==> config.mk <==
export PLATFORM = ihp-sg13g2
export DESIGN_NAME = mem_access_unit
export DESIGN_NICKNAME = d
export VERILOG_FILES = /design/src/rtl/mem_access_unit_pkg.sv /design/src/rtl/mem_access_unit_store_lane_gen.sv /design/src/rtl/mem_access_unit.sv
export SDC_FILE = /design/constraint.sdc
export NUM_CORES = 1
export LEC_CHECK = 0
export ABC_AREA = 0
export BUFFER_PORTS_ARGS = -buffer_cell sg13g2_buf_2
export CORE_MARGIN = 35
export CORE_UTILIZATION = 25
export CTS_BUF_LIST = sg13g2_buf_16
export DETAILED_ROUTE_END_ITERATION = 16
export HOLD_SLACK_MARGIN = 0.05
export PLACE_DENSITY = 0.55
export SYNTH_ARGS = -nofsm -noshare
export SYNTH_HDL_FRONTEND = slang
export SYNTH_HIERARCHICAL = 1
export SYNTH_SLANG_ARGS = --single-unit
==> constraint.sdc <==
create_clock -name clk -period 4.3 [get_ports clk]
set_input_delay 0.86 -clock clk [delete_from_list [all_inputs] [get_ports clk]]
set_output_delay 0.86 -clock clk [all_outputs]
set_load 0.01 [all_outputs]
==> src/rtl/mem_access_unit_pkg.sv <==
// Shared encodings for the MEM-stage access unit: load types (also used by the
// WB extension stage), store types, and the access FSM states.
package mem_access_unit_pkg;

  localparam logic [2:0] NOREGWRITE = 3'd0;
  localparam logic [2:0] LB         = 3'd1;
  localparam logic [2:0] LH         = 3'd2;
  localparam logic [2:0] LW         = 3'd3;
  localparam logic [2:0] LBU        = 3'd4;
  localparam logic [2:0] LHU        = 3'd5;

  localparam logic [1:0] ST_NONE = 2'd0;
  localparam logic [1:0] ST_B    = 2'd1;
  localparam logic [1:0] ST_H    = 2'd2;
  localparam logic [1:0] ST_W    = 2'd3;

  typedef enum logic {
    IDLE = 1'b0,
    BUSY = 1'b1
  } state_e;

  // A load type other than NOREGWRITE takes priority over any store type.
  function automatic logic is_misaligned(input logic [2:0] ld_type,
                                         input logic [1:0] st_type,
                                         input logic [1:0] byte_off);
    logic mis;
    mis = 1'b0;
    if (ld_type != NOREGWRITE) begin
      if ((ld_type == LH || ld_type == LHU) && byte_off[0]) mis = 1'b1;
      if (ld_type == LW && byte_off != 2'b00)               mis = 1'b1;
    end else begin
      if (st_type == ST_H && byte_off[0])          mis = 1'b1;
      if (st_type == ST_W && byte_off != 2'b00)    mis = 1'b1;
    end
    return mis;
  endfunction

endpackage

==> src/rtl/mem_access_unit_store_lane_gen.sv <==
// Store byte-enable and lane replication: places right-aligned store data on
// every lane it may land in and enables only the addressed bytes.
module mem_access_unit_store_lane_gen
  import mem_access_unit_pkg::*;
(
  input  logic [1:0]  store_type,
  input  logic [1:0]  byte_off,
  input  logic [31:0] store_data,
  output logic [3:0]  byte_en,
  output logic [31:0] lane_data
);

  always_comb begin
    byte_en   = 4'b0000;
    lane_data = 32'h0;
    case (store_type)
      ST_B: begin
        byte_en   = 4'b0001 << byte_off;
        lane_data = {4{store_data[7:0]}};
      end
      ST_H: begin
        byte_en   = 4'b0011 << byte_off;
        lane_data = {2{store_data[15:0]}};
      end
      ST_W: begin
        byte_en   = 4'b1111;
        lane_data = store_data;
      end
      default: ;
    endcase
  end

endmodule

==> src/rtl/mem_access_unit.sv <==
// MEM-stage data-memory access controller: one req/ack transaction at a time,
// stalls the pipe while busy. Define MEM_TIMEOUT_EN to abort stuck accesses.
module mem_access_unit
  import mem_access_unit_pkg::*;
#(
  parameter int AW             = 32,
  parameter int TIMEOUT_CYCLES = 255
) (
  input  logic          clk,
  input  logic          rst,
  input  logic          MemReqM,
  input  logic [2:0]    LoadTypeM,
  input  logic [1:0]    StoreTypeM,
  input  logic [AW-1:0] AddrM,
  input  logic [31:0]   StoreDataM,
  output logic          StallM,
  output logic          mem_req,
  output logic [3:0]    mem_we,
  output logic [AW-3:0] mem_addr,
  output logic [31:0]   mem_wdata,
  input  logic          mem_ack,
  input  logic [31:0]   mem_rdata,
  output logic [31:0]   LoadWordW,
  output logic [1:0]    LoadedBytesSelectW,
  output logic [2:0]    RegWriteW,
  output logic          LoadValidW,
  output logic          MisalignW,
  output logic          BusErrW
);

  state_e        state_q, state_d;
  logic [AW-3:0] mem_addr_q, mem_addr_d;
  logic [3:0]    mem_we_q, mem_we_d;
  logic [31:0]   mem_wdata_q, mem_wdata_d;
  logic [2:0]    ld_type_q, ld_type_d;
  logic [1:0]    byte_off_q, byte_off_d;
  logic [31:0]   load_word_q, load_word_d;
  logic [1:0]    bytes_sel_q, bytes_sel_d;
  logic [2:0]    reg_write_q, reg_write_d;
  logic          load_valid_q, load_valid_d;
  logic          misalign_q, misalign_d;
  logic          stall;

  logic [3:0]    lane_we;
  logic [31:0]   lane_wdata;
  logic          is_load;
  logic          is_store;

`ifdef MEM_TIMEOUT_EN
  localparam int CW = $clog2(TIMEOUT_CYCLES + 1);
  logic [CW-1:0] cnt_q, cnt_d;
  logic          bus_err_q, bus_err_d;
`else
  logic unused_timeout_cfg;
  assign unused_timeout_cfg = (TIMEOUT_CYCLES != 0);
`endif

  assign is_load  = (LoadTypeM != NOREGWRITE);
  assign is_store = (StoreTypeM != ST_NONE);

  mem_access_unit_store_lane_gen u_store_lane_gen (
    .store_type (StoreTypeM),
    .byte_off   (AddrM[1:0]),
    .store_data (StoreDataM),
    .byte_en    (lane_we),
    .lane_data  (lane_wdata)
  );

  always_comb begin
    state_d      = state_q;
    mem_addr_d   = mem_addr_q;
    mem_we_d     = mem_we_q;
    mem_wdata_d  = mem_wdata_q;
    ld_type_d    = ld_type_q;
    byte_off_d   = byte_off_q;
    load_word_d  = load_word_q;
    bytes_sel_d  = bytes_sel_q;
    reg_write_d  = NOREGWRITE;
    load_valid_d = 1'b0;
    misalign_d   = 1'b0;
    stall        = 1'b0;
`ifdef MEM_TIMEOUT_EN
    cnt_d        = cnt_q;
    bus_err_d    = 1'b0;
`endif
    case (state_q)
      IDLE: begin
        if (MemReqM && (is_load || is_store)) begin
          if (is_misaligned(LoadTypeM, StoreTypeM, AddrM[1:0])) begin
            misalign_d = 1'b1;
          end else begin
            // A load alongside a store is illegal; the load wins and the store is dropped.
            state_d     = BUSY;
            mem_addr_d  = AddrM[AW-1:2];
            mem_we_d    = is_load ? 4'b0000 : lane_we;
            mem_wdata_d = is_load ? 32'h0 : lane_wdata;
            ld_type_d   = LoadTypeM;
            byte_off_d  = AddrM[1:0];
            stall       = 1'b1;
`ifdef MEM_TIMEOUT_EN
            cnt_d       = '0;
`endif
          end
        end
      end
      BUSY: begin
        if (mem_ack) begin
          state_d = IDLE;
          if (ld_type_q != NOREGWRITE) begin
            load_word_d  = mem_rdata;
            bytes_sel_d  = byte_off_q;
            reg_write_d  = ld_type_q;
            load_valid_d = 1'b1;
          end
        end else begin
`ifdef MEM_TIMEOUT_EN
          if (cnt_q == CW'(TIMEOUT_CYCLES - 1)) begin
            state_d   = IDLE;
            bus_err_d = 1'b1;
          end else begin
            cnt_d = cnt_q + 1'b1;
            stall = 1'b1;
          end
`else
          stall = 1'b1;
`endif
        end
      end
      default: state_d = IDLE;
    endcase
  end

  always_ff @(posedge clk or posedge rst) begin
    if (rst) begin
      state_q      <= IDLE;
      mem_addr_q   <= '0;
      mem_we_q     <= 4'b0000;
      mem_wdata_q  <= 32'h0;
      ld_type_q    <= NOREGWRITE;
      byte_off_q   <= 2'b00;
      load_word_q  <= 32'h0;
      bytes_sel_q  <= 2'b00;
      reg_write_q  <= NOREGWRITE;
      load_valid_q <= 1'b0;
      misalign_q   <= 1'b0;
    end else begin
      state_q      <= state_d;
      mem_addr_q   <= mem_addr_d;
      mem_we_q     <= mem_we_d;
      mem_wdata_q  <= mem_wdata_d;
      ld_type_q    <= ld_type_d;
      byte_off_q   <= byte_off_d;
      load_word_q  <= load_word_d;
      bytes_sel_q  <= bytes_sel_d;
      reg_write_q  <= reg_write_d;
      load_valid_q <= load_valid_d;
      misalign_q   <= misalign_d;
    end
  end

`ifdef MEM_TIMEOUT_EN
  always_ff @(posedge clk or posedge rst) begin
    if (rst) begin
      cnt_q     <= '0;
      bus_err_q <= 1'b0;
    end else begin
      cnt_q     <= cnt_d;
      bus_err_q <= bus_err_d;
    end
  end
  assign BusErrW = bus_err_q;
`else
  assign BusErrW = 1'b0;
`endif

  // mem_req is decoded straight from the state flop so reset drops it at once.
  assign mem_req            = (state_q == BUSY);
  assign StallM             = stall;
  assign mem_we             = mem_we_q;
  assign mem_addr           = mem_addr_q;
  assign mem_wdata          = mem_wdata_q;
  assign LoadWordW          = load_word_q;
  assign LoadedBytesSelectW = bytes_sel_q;
  assign RegWriteW          = reg_write_q;
  assign LoadValidW         = load_valid_q;
  assign MisalignW          = misalign_q;

endmodule

# After elaboration in Yosys (flattened, before gate mapping)
# Index checks and enable logic that the tools add are counted.
[word_totals]
register_bits = 111
in_bits = 105
romBits = 0
elab_cells = 58
out_inout_bits = 108
ramBits = 0
n_memories = 0
latchBits = 0
[op_classes]
shifts = 2
add_sub_neg = 0
multipliers = 0
n_mux = 24
div = 0
magnitude_cmp = 0
n_reduce_logical = 13
n_eq_ne = 6
bitwise = 2
[op_table]
columns = ["cell", "n"]
rows = [
  ["one-hot mux 32 bit (3 select lines)", 1],
  ["two-way mux 32 bit", 1],
  ["two-way mux 1 bit", 16],
  ["one-hot mux 4 bit (3 select lines)", 1],
  ["two-way mux 3 bit", 3],
  ["equality test 3 x 2 -> 1 bit, second input constant", 2],
  ["AND reduction 3 bit", 2],
  ["nonzero test 3 bit", 2],
  ["logical AND 1 bit", 5],
  ["equality test 2 bit, second input constant", 2],
  ["two-way mux 4 bit", 1],
  ["nonzero test 2 bit", 2],
  ["left shift 1 x 2 -> 4 bit, first input constant", 1],
  ["left shift 2 x 2 -> 4 bit, first input constant", 1],
  ["equality test 3 bit, second input constant", 1],
  ["equality test 2 x 1 -> 1 bit, second input constant", 1],
  ["logical OR 1 bit", 2],
  ["inverter 1 bit", 2],
  ["one-hot mux 1 bit (2 select lines)", 1],
]

# Logic depth before layout (Yosys ltp)
# Gate-level depths: netlist of the first run.
[logic_depth]
ltp_word = 11
ltp_mapped = 6
mapped_depth_nobuf = 5

# Hierarchy
# Netlist of the first run, hierarchy kept.
[modules_own_cells]
columns = ["module", "seq_area_each_um2", "instances", "area_each_um2", "cells_each"]
rows = [
  ["mem_access_unit", 5437.8, 1, 8259.1, 340],
  ["mem_access_unit_store_lane_gen", 0.0, 1, 1045.1, 80],
]

# Least setup slack after synthesis of the first run
# OpenSTA, ideal clock, no wires.
[synth_timing]
kind = "input -> output"
startpoint = "input LoadTypeM[0]"
endpoint = "output StallM"
path_stages = 6
path_buffers = 2
path_slack_ns = 1.957
arrival_time_ns = 1.483
required_ns = 3.440
path_cell_list = "or3_1 a221oi_1 nor4_2 buf_8 buf_16 nand2b_1"
[synth_between]
elab_chain_cells = 11
elab_cells_between_ends = 17
cone_classes = "eq/ne: 3; mux: 8; reduce/logical: 6"
[synth_rtl]
columns = ["element", "line", "rtl"]
rows = [
  ["start: declaration", "mem_access_unit.sv:12", "input logic [2:0] LoadTypeM,"],
  ["equality test 3 x 2 -> 1 bit / equality test 3 bit (equally long branches)", "mem_access_unit_pkg.sv:29", "if ((ld_type == LH || ld_type == LHU) && byte_off[0]) mis = 1'b1;"],
  ["logical OR 1 bit", "mem_access_unit_pkg.sv:29", ""],
  ["logical AND 1 bit", "mem_access_unit_pkg.sv:29", ""],
  ["two-way mux 1 bit", "mem_access_unit_pkg.sv:29", ""],
  ["two-way mux 1 bit", "mem_access_unit_pkg.sv:30", "if (ld_type == LW && byte_off != 2'b00) mis = 1'b1;"],
  ["two-way mux 1 bit", "mem_access_unit_pkg.sv:28", "if (ld_type != NOREGWRITE) begin"],
  ["two-way mux 1 bit", "mem_access_unit.sv:88", "if (MemReqM && (is_load || is_store)) begin"],
  ["two-way mux 1 bit", "mem_access_unit.sv:86", "case (state_q)"],
  ["two-way mux 1 bit", "mem_access_unit.sv:89", "if (is_misaligned(LoadTypeM, StoreTypeM, AddrM[1:0])) begin"],
  ["two-way mux 1 bit *", "mem_access_unit.sv:88", ""],
  ["one-hot mux 1 bit (2 select lines) *", "mem_access_unit.sv:86", ""],
  ["end: declaration", "mem_access_unit.sv:16", "output logic StallM,"],
]
# Every way passes the cells marked *; elsewhere a longest branch is shown, timed or not. The select of a mux whose other input is x is not followed.

# Worst setup path in the final report of the first run
[layout_timing]
startpoint = "input StoreTypeM[1]"
endpoint = "output StallM"
[layout_between]
elab_chain_cells = 10
elab_cells_between_ends = 15
cone_classes = "eq/ne: 2; mux: 8; reduce/logical: 5"
[layout_rtl]
columns = ["element", "line", "rtl"]
rows = [
  ["start: declaration", "mem_access_unit.sv:13", "input logic [1:0] StoreTypeM,"],
  ["equality test 2 bit", "mem_access_unit_pkg.sv:32", "if (st_type == ST_H && byte_off[0]) mis = 1'b1;"],
  ["logical AND 1 bit", "mem_access_unit_pkg.sv:32", ""],
  ["two-way mux 1 bit", "mem_access_unit_pkg.sv:32", ""],
  ["two-way mux 1 bit", "mem_access_unit_pkg.sv:33", "if (st_type == ST_W && byte_off != 2'b00) mis = 1'b1;"],
  ["two-way mux 1 bit", "mem_access_unit_pkg.sv:28", ""],
  ["two-way mux 1 bit", "mem_access_unit.sv:88", ""],
  ["two-way mux 1 bit", "mem_access_unit.sv:86", ""],
  ["two-way mux 1 bit", "mem_access_unit.sv:89", ""],
  ["two-way mux 1 bit *", "mem_access_unit.sv:88", ""],
  ["one-hot mux 1 bit (2 select lines) *", "mem_access_unit.sv:86", ""],
]
# Marks and branches as above.

==> reports/metrics.yaml, run 1 <==
status: "complete, but fails checks"
violations: "max-fanout violations"
final_antenna_net_count: 0
fin_util_pct: 32.5
gr-total-overflow: 0
fin_setup_tns_ps: 0
place.gp.congestion: 0.570
clk_path_buf_depth: 2
n_antenna_cell: 0
cts_hold_buf: 0
p_leak_nw: 1610
ys_ff_latch: 111
final_nets: 778
hp-class: "reg -> reg"
initial_core_util_pct: 25.6
synth_area_um2: 9300
first_iter_violations: 120
hold_ws_ps: 281
worstSkewPairLatency_ps: 220
cts_tree: "done"
portBuffers: 211
rsz0062_at_grt: "no"
vias: 3812
synth_flop_cell: "dfrbpq_1"
drc: 0
layout.cells.non_filler: 672
cp.required_ps: 3440
cap_violations: 0
crit_fanout: 8
finalSetupViolCount: 0
worstSetupStartpointType: "input port"
area.growth.synth_to_final_pct: 27.0
drive_gt1_share_pct: 36.0
fmax_mhz: 370
dieArea_um2: 69100
netlist_instances: 420
hpwl_um: 21900
clk_pin_slew_ps: 30
vias_per_cell: 5.67
ios: 213
cellPowerDensity_nw_per_um2: 274
ir_drop_mv: 2.77
routedWlPerCell_um: 38.2
fin_crit_sh_pct: 62.8
crit_type: "in -> out"
dieWidth_um: 263
tightest_slew_ps: 358
numCtsBuffers: 17
end_kind: "output port"
grt_max_degree: 17
worstPathArrival_ps: 1840
dpl.cell_count: 654
rows: 50
chipHeight_um: 263
cts_setup_buffers: 0
synth-seq-area-share_pct: 58.4
firstDrtPassIters: 4
num_tap_cells: 0
synth_nets: 525
maxSlewHeadroom_pct: 85.7
htreeDepth: 4
finalMaxSlewViolations: 0
syn_area_per_cell_um2: 22.2
hold_violations: 0
cts-resized-gates: 0
synth.distinct_cells: 32
track_usage_pct: 4.81
cts_sinks: 111
synth_warnings: 4
cts-root-buf: "buf_16"
coreArea_um2: 36400
finalWirelength_um: 25700
drv_fanout: 1
period_needed_ps: 2700
grt_pass1_wl_um: 35400
clock-skew-final_ps: 4.60
grt_pass1_vias: 4261
antenna_found_initial: 0
==> final cells by class <==
type	instances	area, um^2
tie	1	7.26
inverter	43	234
fill	2377	24600
timing repair buffer	262	2280
sequential	111	5440
clock inverter	1	5.44
multi-input combinational	237	3080
clock buffer	17	771
==> power breakdown <==
| group | internal, mW | switching (mW) |
|---|---|---|
| registers | 1.73 | 0.0789 |
| clock network | 0.571 | 0.294 |
| logic | 0.306 | 0.255 |
==> metal layers <==
metal | global-route usage [%] | routed length, um | vias up
Metal2 | 11.3 | 13500 | 1762
Metal3 | 8.24 | 12100 | 29
Metal4 | 0 | 81 | 0
Metal1 | - | - | 2021
Metal5 | 0 | 0 | -
==> registers in the layout, indices dropped and copies added, names as in the netlist <==
register            flops
ld_type_q               3
LoadValidW              1
MisalignW               1
mem_req                 1
LoadWordW              32
byte_off_q              2
LoadedBytesSelectW      2
mem_wdata              32
mem_we                  4
mem_addr               30
RegWriteW               3
==> stage by stage <==
step	power [mW]	setup slack (ps)	cell area (um^2)
2_1_floorplan	2.12	1330	9300
3_3_place_gp	2.40	1630	11000
3_5_place_dp	2.40	1610	11000
4_1_cts	3.28	1600	11800
5_1_grt	3.37	1470	11800
6_report	3.24	1600	11800
==> kinds of logic (layout without fill, tap and decap cells) <==
group / Yosys count / count (layout) / synth area share [%]
simple gates: 78 / 78 / 8.03
compound gates: 72 / 72 / 8.07
flops: 111 / 111 / 58.4
mux: 86 / 86 / 16.8
buf+inv: 71 / 323 / 8.40
xor+xnor: 1 / 1 / 0.156
other cells: 1 / 1 / 0.0780
==> cells in the final DEF (no fill, tap or decap), types with 2 or more instances in the layout <==
| cell | count |
|---|---|
| buf_2 | 211 |
| dfrbpq_1 | 111 |
| mux2_1 | 84 |
| buf_1 | 51 |
| inv_1 | 44 |
| o21ai_1 | 43 |
| nand3_1 | 36 |
| a21o_1 | 24 |
| buf_16 | 17 |
| nor2b_1 | 11 |
| and2_2 | 8 |
| and2_1 | 4 |
| nand2b_1 | 4 |
| nor2_1 | 4 |
| a21oi_1 | 3 |
| nand2_1 | 2 |
| mux2_2 | 2 |
==> synthesized netlist by cell type (2+ instances only) <==
cell      number  share of area (%)
dfrbpq_1     111                 58
mux2_1        84                 16
inv_1         43                2.5
o21ai_1       43                4.2
nand3_1       36                3.5
a21o_1        24                3.3
nor2b_1       11                1.1
buf_2         10               0.98
and2_2         8               0.94
buf_8          7                1.8
buf_16         5                2.4
and2_1         4               0.39
nand2b_1       4               0.39
nor2_1         4               0.31
a21oi_1        3               0.29
buf_1          3               0.23
buf_4          3               0.47
mux2_2         2               0.43
nand2_1        2               0.16
==> critical path, stage by stage <==
cell and delay [ps]:
buf_2 60, buf_1 150, nor2b_1 140, a221oi_1 100
nor4_2 290, nand2b_1 150, buf_2 100
==> worst paths after layout <==
check / from / to / slack (ps) / cells after the start
setup / recovery: StoreTypeM[1] / StallM / 1600 / 7
hold / removal: ld_type_q[2] / RegWriteW[2] / 280 / 1
setup reg to reg: mem_req / mem_addr[28] / 2540 / 6
hold reg to reg: ld_type_q[2] / RegWriteW[2] / 280 / 1
max in group asynchronous: rst / mem_wdata[14] / 2350 / 6
min in group asynchronous: rst / mem_addr[25] / 960 / 2
Note: power is estimated with default switching activity, not from simulation.
==> inputs of run 2 (changes only) <==
--- a/config.mk
+++ b/config.mk
@@ -12,7 +12,7 @@
 export CTS_BUF_LIST = sg13g2_buf_16
 export DETAILED_ROUTE_END_ITERATION = 16
 export HOLD_SLACK_MARGIN = 0.05
-export PLACE_DENSITY = 0.55
+export PLACE_DENSITY = 0.56
 export SYNTH_ARGS = -nofsm -noshare
 export SYNTH_HDL_FRONTEND = slang
 export SYNTH_HIERARCHICAL = 1
==> constraint.sdc (replaced) <==
create_clock -name clk -period 2.4 [get_ports clk]
set_input_delay 0.48 -clock clk [delete_from_list [all_inputs] [get_ports clk]]
set_output_delay 0.48 -clock clk [all_outputs]
set_load 0.01 [all_outputs]
==> run 2 against run 1 <==
- wire length increased by 0.56%
- the run still ends with max-fanout violations unresolved
- critical path depth is the same
- first-iteration DRC count rose by 68%
- worst hold slack improved by 2.9 ps
- register-to-register slack got worse by 1600 ps
- cell count increased by 1.5%
==> reports/metrics.yaml, run 2 (synthesis gave the netlist of run 1 again) <==
clk_path_buf_depth: 2  # unchanged
ir_drop_mv: 3.80  # +37%
drive_gt1_share_pct: 36.4  # +0.35 points
chipHeight_um: 263  # unchanged
cts_setup_buffers: 0  # unchanged
htreeDepth: 4  # unchanged
antenna_found_initial: 0  # unchanged
clock-skew-final_ps: 10.7  # +6.08 ps
cellPowerDensity_nw_per_um2: 488  # +78%
drv_fanout: 1  # unchanged
num_tap_cells: 0  # unchanged
crit_type: "in -> out"
place.gp.congestion: 0.567  # -0.56%
use_metal3_pct: 7.84  # -0.40 points
portBuffers: 211  # unchanged
drc: 0  # unchanged
power_switching_share_pct: 19.5  # +0.10 points
layout_commonest_cell: "buf_2"
area.growth.synth_to_final_pct: 28.1
cts_hold_buf: 0  # unchanged
firstDrtPassIters: 4  # unchanged
initial_core_util_pct: 25.6  # unchanged
wl_metal3_um: 11300  # -6.4%
hold_ws_ps: 284  # +2.88 ps
violations: "max-fanout violations"
finalWirelength_um: 25800  # +0.56%
status: "complete, but fails checks"
cp.required_ps: 1920  # -1520 ps
tightest_slew_ps: 412  # +54.6 ps
finalMaxSlewViolations: 0  # unchanged
endpoint: "StallM"
seq_power_share_pct: 55.7  # -0.2 points
cts_tree: "done"
grt_pass1_vias: 4407  # +3.4%
finalSetupViolCount: 0  # unchanged
gr-total-overflow: 0  # unchanged
hold_violations: 0  # unchanged
wl_metal4_um: 239  # +200%
p_leak_nw: 1600  # -0.10%
track_usage_pct: 4.85  # +0.040 points
period_needed_ps: 1690
comb_power_share_pct: 17.5  # +0.2 points
worstSkewPairLatency_ps: 220  # about the same
numCtsBuffers: 17  # unchanged
maxSlewHeadroom_pct: 83.6  # -2.2 points
grt_max_degree: 17  # unchanged
clk_pin_slew_ps: 30  # about the same
wl_metal2_um: 14200  # +5.7%
vias_per_cell: 5.62  # -1.0%
grt_pass1_wl_um: 35800  # +1.0%
routedWlPerCell_um: 37.8  # -0.91%
cp-startpoint: "LoadTypeM[1]"
worst-r2r-setup-slack_ps: 910  # -1630 ps
metal2_usage_pct: 11.9  # +0.63 points
final_nets: 788  # +1.3%
layout.cells.non_filler: 682  # +1.5%
dieWidth_um: 263  # unchanged
fin_setup_tns_ps: 0  # unchanged
crit_fanout: 8  # unchanged
busiest_layer: "Metal2"
worstSetupStartpointType: "input port"
worstPathArrival_ps: 1210  # -630 ps
rsz0062_at_grt: "no"
final_antenna_net_count: 0  # unchanged
hpwl_um: 21800  # -0.50%
power.switching_mw: 1.13  # +81%
dieArea_um2: 69100  # unchanged
ff2ff_path_depth: 6  # unchanged
reg2reg_to: "mem_addr[28]"
n_antenna_cell: 0  # unchanged
hold_path_depth: 1  # unchanged
fin_crit_sh_pct: 70.4
cts_sinks: 111  # unchanged
fmax_mhz: 592
rr_startpoint: "mem_req"
vias: 3830  # +0.47%
first_iter_violations: 202  # +68%
cts-resized-gates: 0  # unchanged
gr-usage-metal4_pct: 0.0492  # +0.049 points
end_kind: "output port"
cap_violations: 0  # unchanged
intPower_mw: 4.68  # +79%
pwr-share-clk_pct: 26.7  # about the same
hp-class: "reg -> reg"
rows: 50  # unchanged
cts-root-buf: "buf_16"
mostFrequentLayoutCells: "buf_2, dfrbpq_1, mux2_1"
dpl.cell_count: 664  # +1.5%
ios: 213  # unchanged
coreArea_um2: 36400  # unchanged
-- run 2: changes by cell type in the layout (fill, tap and decap cells not counted), sizes merged --
cell / before / now
buf: 279 / 289
-- run 2: critical path, stage by stage --
cell,delay (ps)
buf_2,90
or3_1,170
a221oi_1,120
nor4_2,70
buf_8,90
nand2b_1,90
buf_2,100
-- run 2: worst min path at each step --
stage / startpoint / slack [ps] / end
after floorplan: ld_type_q[2] / 260 / RegWriteW[2]
after global placement: ld_type_q[1] / 280 / RegWriteW[1]
after detailed placement: ld_type_q[1] / 280 / RegWriteW[1]
after CTS: ld_type_q[1] / 270 / RegWriteW[1]
after global routing: ld_type_q[1] / 270 / RegWriteW[1]
final: ld_type_q[1] / 280 / RegWriteW[1]
-- run 2: cell type report --
| type | instances | area (um^2) |
|---|---|---|
| clock inverters | 1 | 5.44 |
| flip-flops and latches | 111 | 5440 |
| clock buffers | 17 | 771 |
| multi-input cells | 237 | 3080 |
| tie cells | 1 | 7.26 |
| fillers | 2357 | 24500 |
| repair buffers | 272 | 2390 |
| inverters | 43 | 236 |
-- run 2: metrics by stage --
step	worst slack [ps]	util, %	power, mW	area [um^2]
2_1_floorplan	740	-	3.78	9310
3_3_place_gp	502	30.6	4.31	11100
3_5_place_dp	483	30.6	4.31	11100
4_1_cts	702	32.8	5.88	11900
5_1_grt	614	32.8	6.05	11900
6_report	712	32.8	5.81	11900
-- run 2: layer usage --
layer / part of all wire (%) / vias to the layer above
Metal1: - / 2042
Metal3: 44 / 25
Metal5: 0 / -
Metal2: 55 / 1763
Metal4: 0.93 / 0
-- run 2: power by group through the flow --
stage	registers (mW)	logic (mW)	clock network (mW)
3_3_place_gp	3.26	1.04	0
2_1_floorplan	3.33	0.455	0
4_1_cts	3.25	1.05	1.59
6_report	3.24	1.02	1.55
5_1_grt	3.28	1.11	1.66
3_5_place_dp	3.26	1.05	0
==> inputs of run 3 (changes only) <==
--- a/config.mk
+++ b/config.mk
@@ -12,7 +12,7 @@
 export CTS_BUF_LIST = sg13g2_buf_16
 export DETAILED_ROUTE_END_ITERATION = 16
 export HOLD_SLACK_MARGIN = 0.05
-export PLACE_DENSITY = 0.56
+export PLACE_DENSITY = 0.55
 export SYNTH_ARGS = -nofsm -noshare
 export SYNTH_HDL_FRONTEND = slang
 export SYNTH_HIERARCHICAL = 1
==> constraint.sdc (replaced) <==
create_clock -name clk -period 1.67 [get_ports clk]
set_input_delay 0.334 -clock clk [delete_from_list [all_inputs] [get_ports clk]]
set_output_delay 0.334 -clock clk [all_outputs]
set_load 0.01 [all_outputs]
==> run 3 against run 2 <==
- the flow still finishes with violations (max-fanout violations)
- register-to-register slack worse by 550 ps
- global-route usage about the same
- combinational power increased by 44%
- critical endpoint unchanged
- utilization up 0.22 points
==> reports/metrics.yaml, run 3 (synthesis gave the netlist of run 1 again) <==
dieArea_um2: 69100  # unchanged
p_leak_nw: 1600  # -0.36%
crit_top_cell: "buf_2"
n_antenna_cell: 0  # unchanged
endpoint: "StallM"
finalWirelength_um: 25700  # -0.31%
worst-r2r-setup-slack_ps: 360  # -550 ps
portBuffers: 211  # unchanged
initial_core_util_pct: 25.6  # unchanged
period_needed_ps: 1510
worstSetupStartpointType: "input port"
reg2reg_to: "mem_wdata[9]"
vias: 3775  # -1.4%
vias_per_cell: 5.49  # -2.3%
end_kind: "output port"
rsz0062_at_grt: "no"
area.growth.synth_to_final_pct: 29.0
crit_type: "in -> out"
fin_util_pct: 33.0  # +0.22 points
cts_sinks: 111  # unchanged
crit_fanout: 8  # unchanged
final_antenna_net_count: 0  # unchanged
cts_setup_buffers: 0  # unchanged
worstSkewPairLatency_ps: 220  # about the same
drc: 0  # unchanged
gr-total-overflow: 0  # unchanged
hpwl_um: 21900  # +0.45%
first_iter_violations: 131  # -35%
final_nets: 794  # +0.76%
mostFrequentLayoutCells: "buf_2, dfrbpq_1, mux2_1"
num_tap_cells: 0  # unchanged
rr_startpoint: "mem_req"
chipHeight_um: 263  # unchanged
numCtsBuffers: 17  # unchanged
clk_path_buf_depth: 2  # unchanged
cts_tree: "done"
drv_fanout: 1  # unchanged
cap_violations: 0  # unchanged
routedWlPerCell_um: 37.4  # -1.2%
track_usage_pct: 4.84  # -0.011 points
path_cells: "buf_2 -> nor2b_1 -> a221oi_1 -> nor4_2 -> buf_8 -> nand2b_1 -> buf_2"
rows: 50  # unchanged
cts_hold_buf: 0  # unchanged
worstPathArrival_ps: 1180  # -30 ps
drive_gt1_share_pct: 37.5  # +1.1 points
coreArea_um2: 36400  # unchanged
fin_setup_tns_ps: 0  # unchanged
ir_drop_mv: 9.84  # +160%
tightest_slew_ps: 367  # -45.7 ps
maxSlewHeadroom_pct: 85.4  # +1.8 points
grt_max_degree: 17  # unchanged
hold_violations: 0  # unchanged
htreeDepth: 4  # unchanged
fin_crit_sh_pct: 90.6
finalMaxSlewViolations: 0  # unchanged
layout_commonest_cell: "buf_2"
max_stage_delay_ps: 200  # +30 ps
grt_pass1_wl_um: 35400  # -0.93%
fmax_mhz: 661
antenna_found_initial: 0  # unchanged
cts-resized-gates: 0  # unchanged
worstHoldStart: "ld_type_q[2]"
cp.depth: 7  # unchanged
cp.required_ps: 1340  # -580 ps
violations: "max-fanout violations"
slowest_stage: "nor4_2"
cp_num_buf_inv: 3  # unchanged
cts-root-buf: "buf_16"
ios: 213  # unchanged
cellPowerDensity_nw_per_um2: 696  # +43%
hold_ws_ps: 281  # -3.53 ps
firstDrtPassIters: 4  # unchanged
finalSetupViolCount: 0  # unchanged
clk_pin_slew_ps: 30  # about the same
grt_pass1_vias: 4263  # -3.3%
path_delay_family: "simple AND/OR/NAND/NOR gates"
ff2ff_path_depth: 6  # unchanged
status: "complete, but fails checks"
clock-skew-final_ps: 12.9  # +2.22 ps
hp-class: "reg -> reg"
cp-startpoint: "StoreTypeM[1]"
dieWidth_um: 263  # unchanged
place.gp.congestion: 0.557  # -1.7%
==> run 3: cell count changes in the layout (fill, tap and decap cells not counted), sizes merged <==
cell | before | now
buf | 289 | 295
==> run 3: metrics by stage <==
step	setup slack [ps]	cells	area, um^2	power [mW]
floorplan	156	420	9310	5.44
CTS	131	688	12000	8.48
detailed placement	53.3	670	11200	6.21
finish	156	688	12000	8.36
global route	62.4	688	12000	8.70
global placement	111	670	11200	6.20
==> run 3: worst min-delay path by stage <==
stage               cells past startpoint  slack (ps)           end
floorplan                               1         260  RegWriteW[2]
global placement                        1         280  RegWriteW[2]
detailed placement                      1         280  RegWriteW[2]
CTS                                     2         250  mem_addr[14]
global route                            2         230   mem_addr[7]
finish                                  1         280  RegWriteW[2]
==> run 3: routing by layer <==
layer / global-route usage [%] / share of wire, % / wire [um]
Metal5: 0 / 0 / 0
Metal4: 0 / 0.63 / 163
Metal3: 8.04 / 46 / 11700
Metal2: 11.7 / 54 / 13800
==> run 3: cell type report <==
type                    instances  area (um^2)
repair buffers                278         2470
inverters                      43          236
tie cells                       1         7.26
flip-flops and latches        111         5440
multi-input cells             237         3080
clock inverters                 1         5.44
fillers                      2364        24400
clock buffers                  17          771
==> run 3: power breakdown <==
part / switching (mW) / total, mW / internal [mW]
logic: 0.659 / 1.47 / 0.811
registers: 0.203 / 4.66 / 4.45
clock network: 0.762 / 2.23 / 1.47
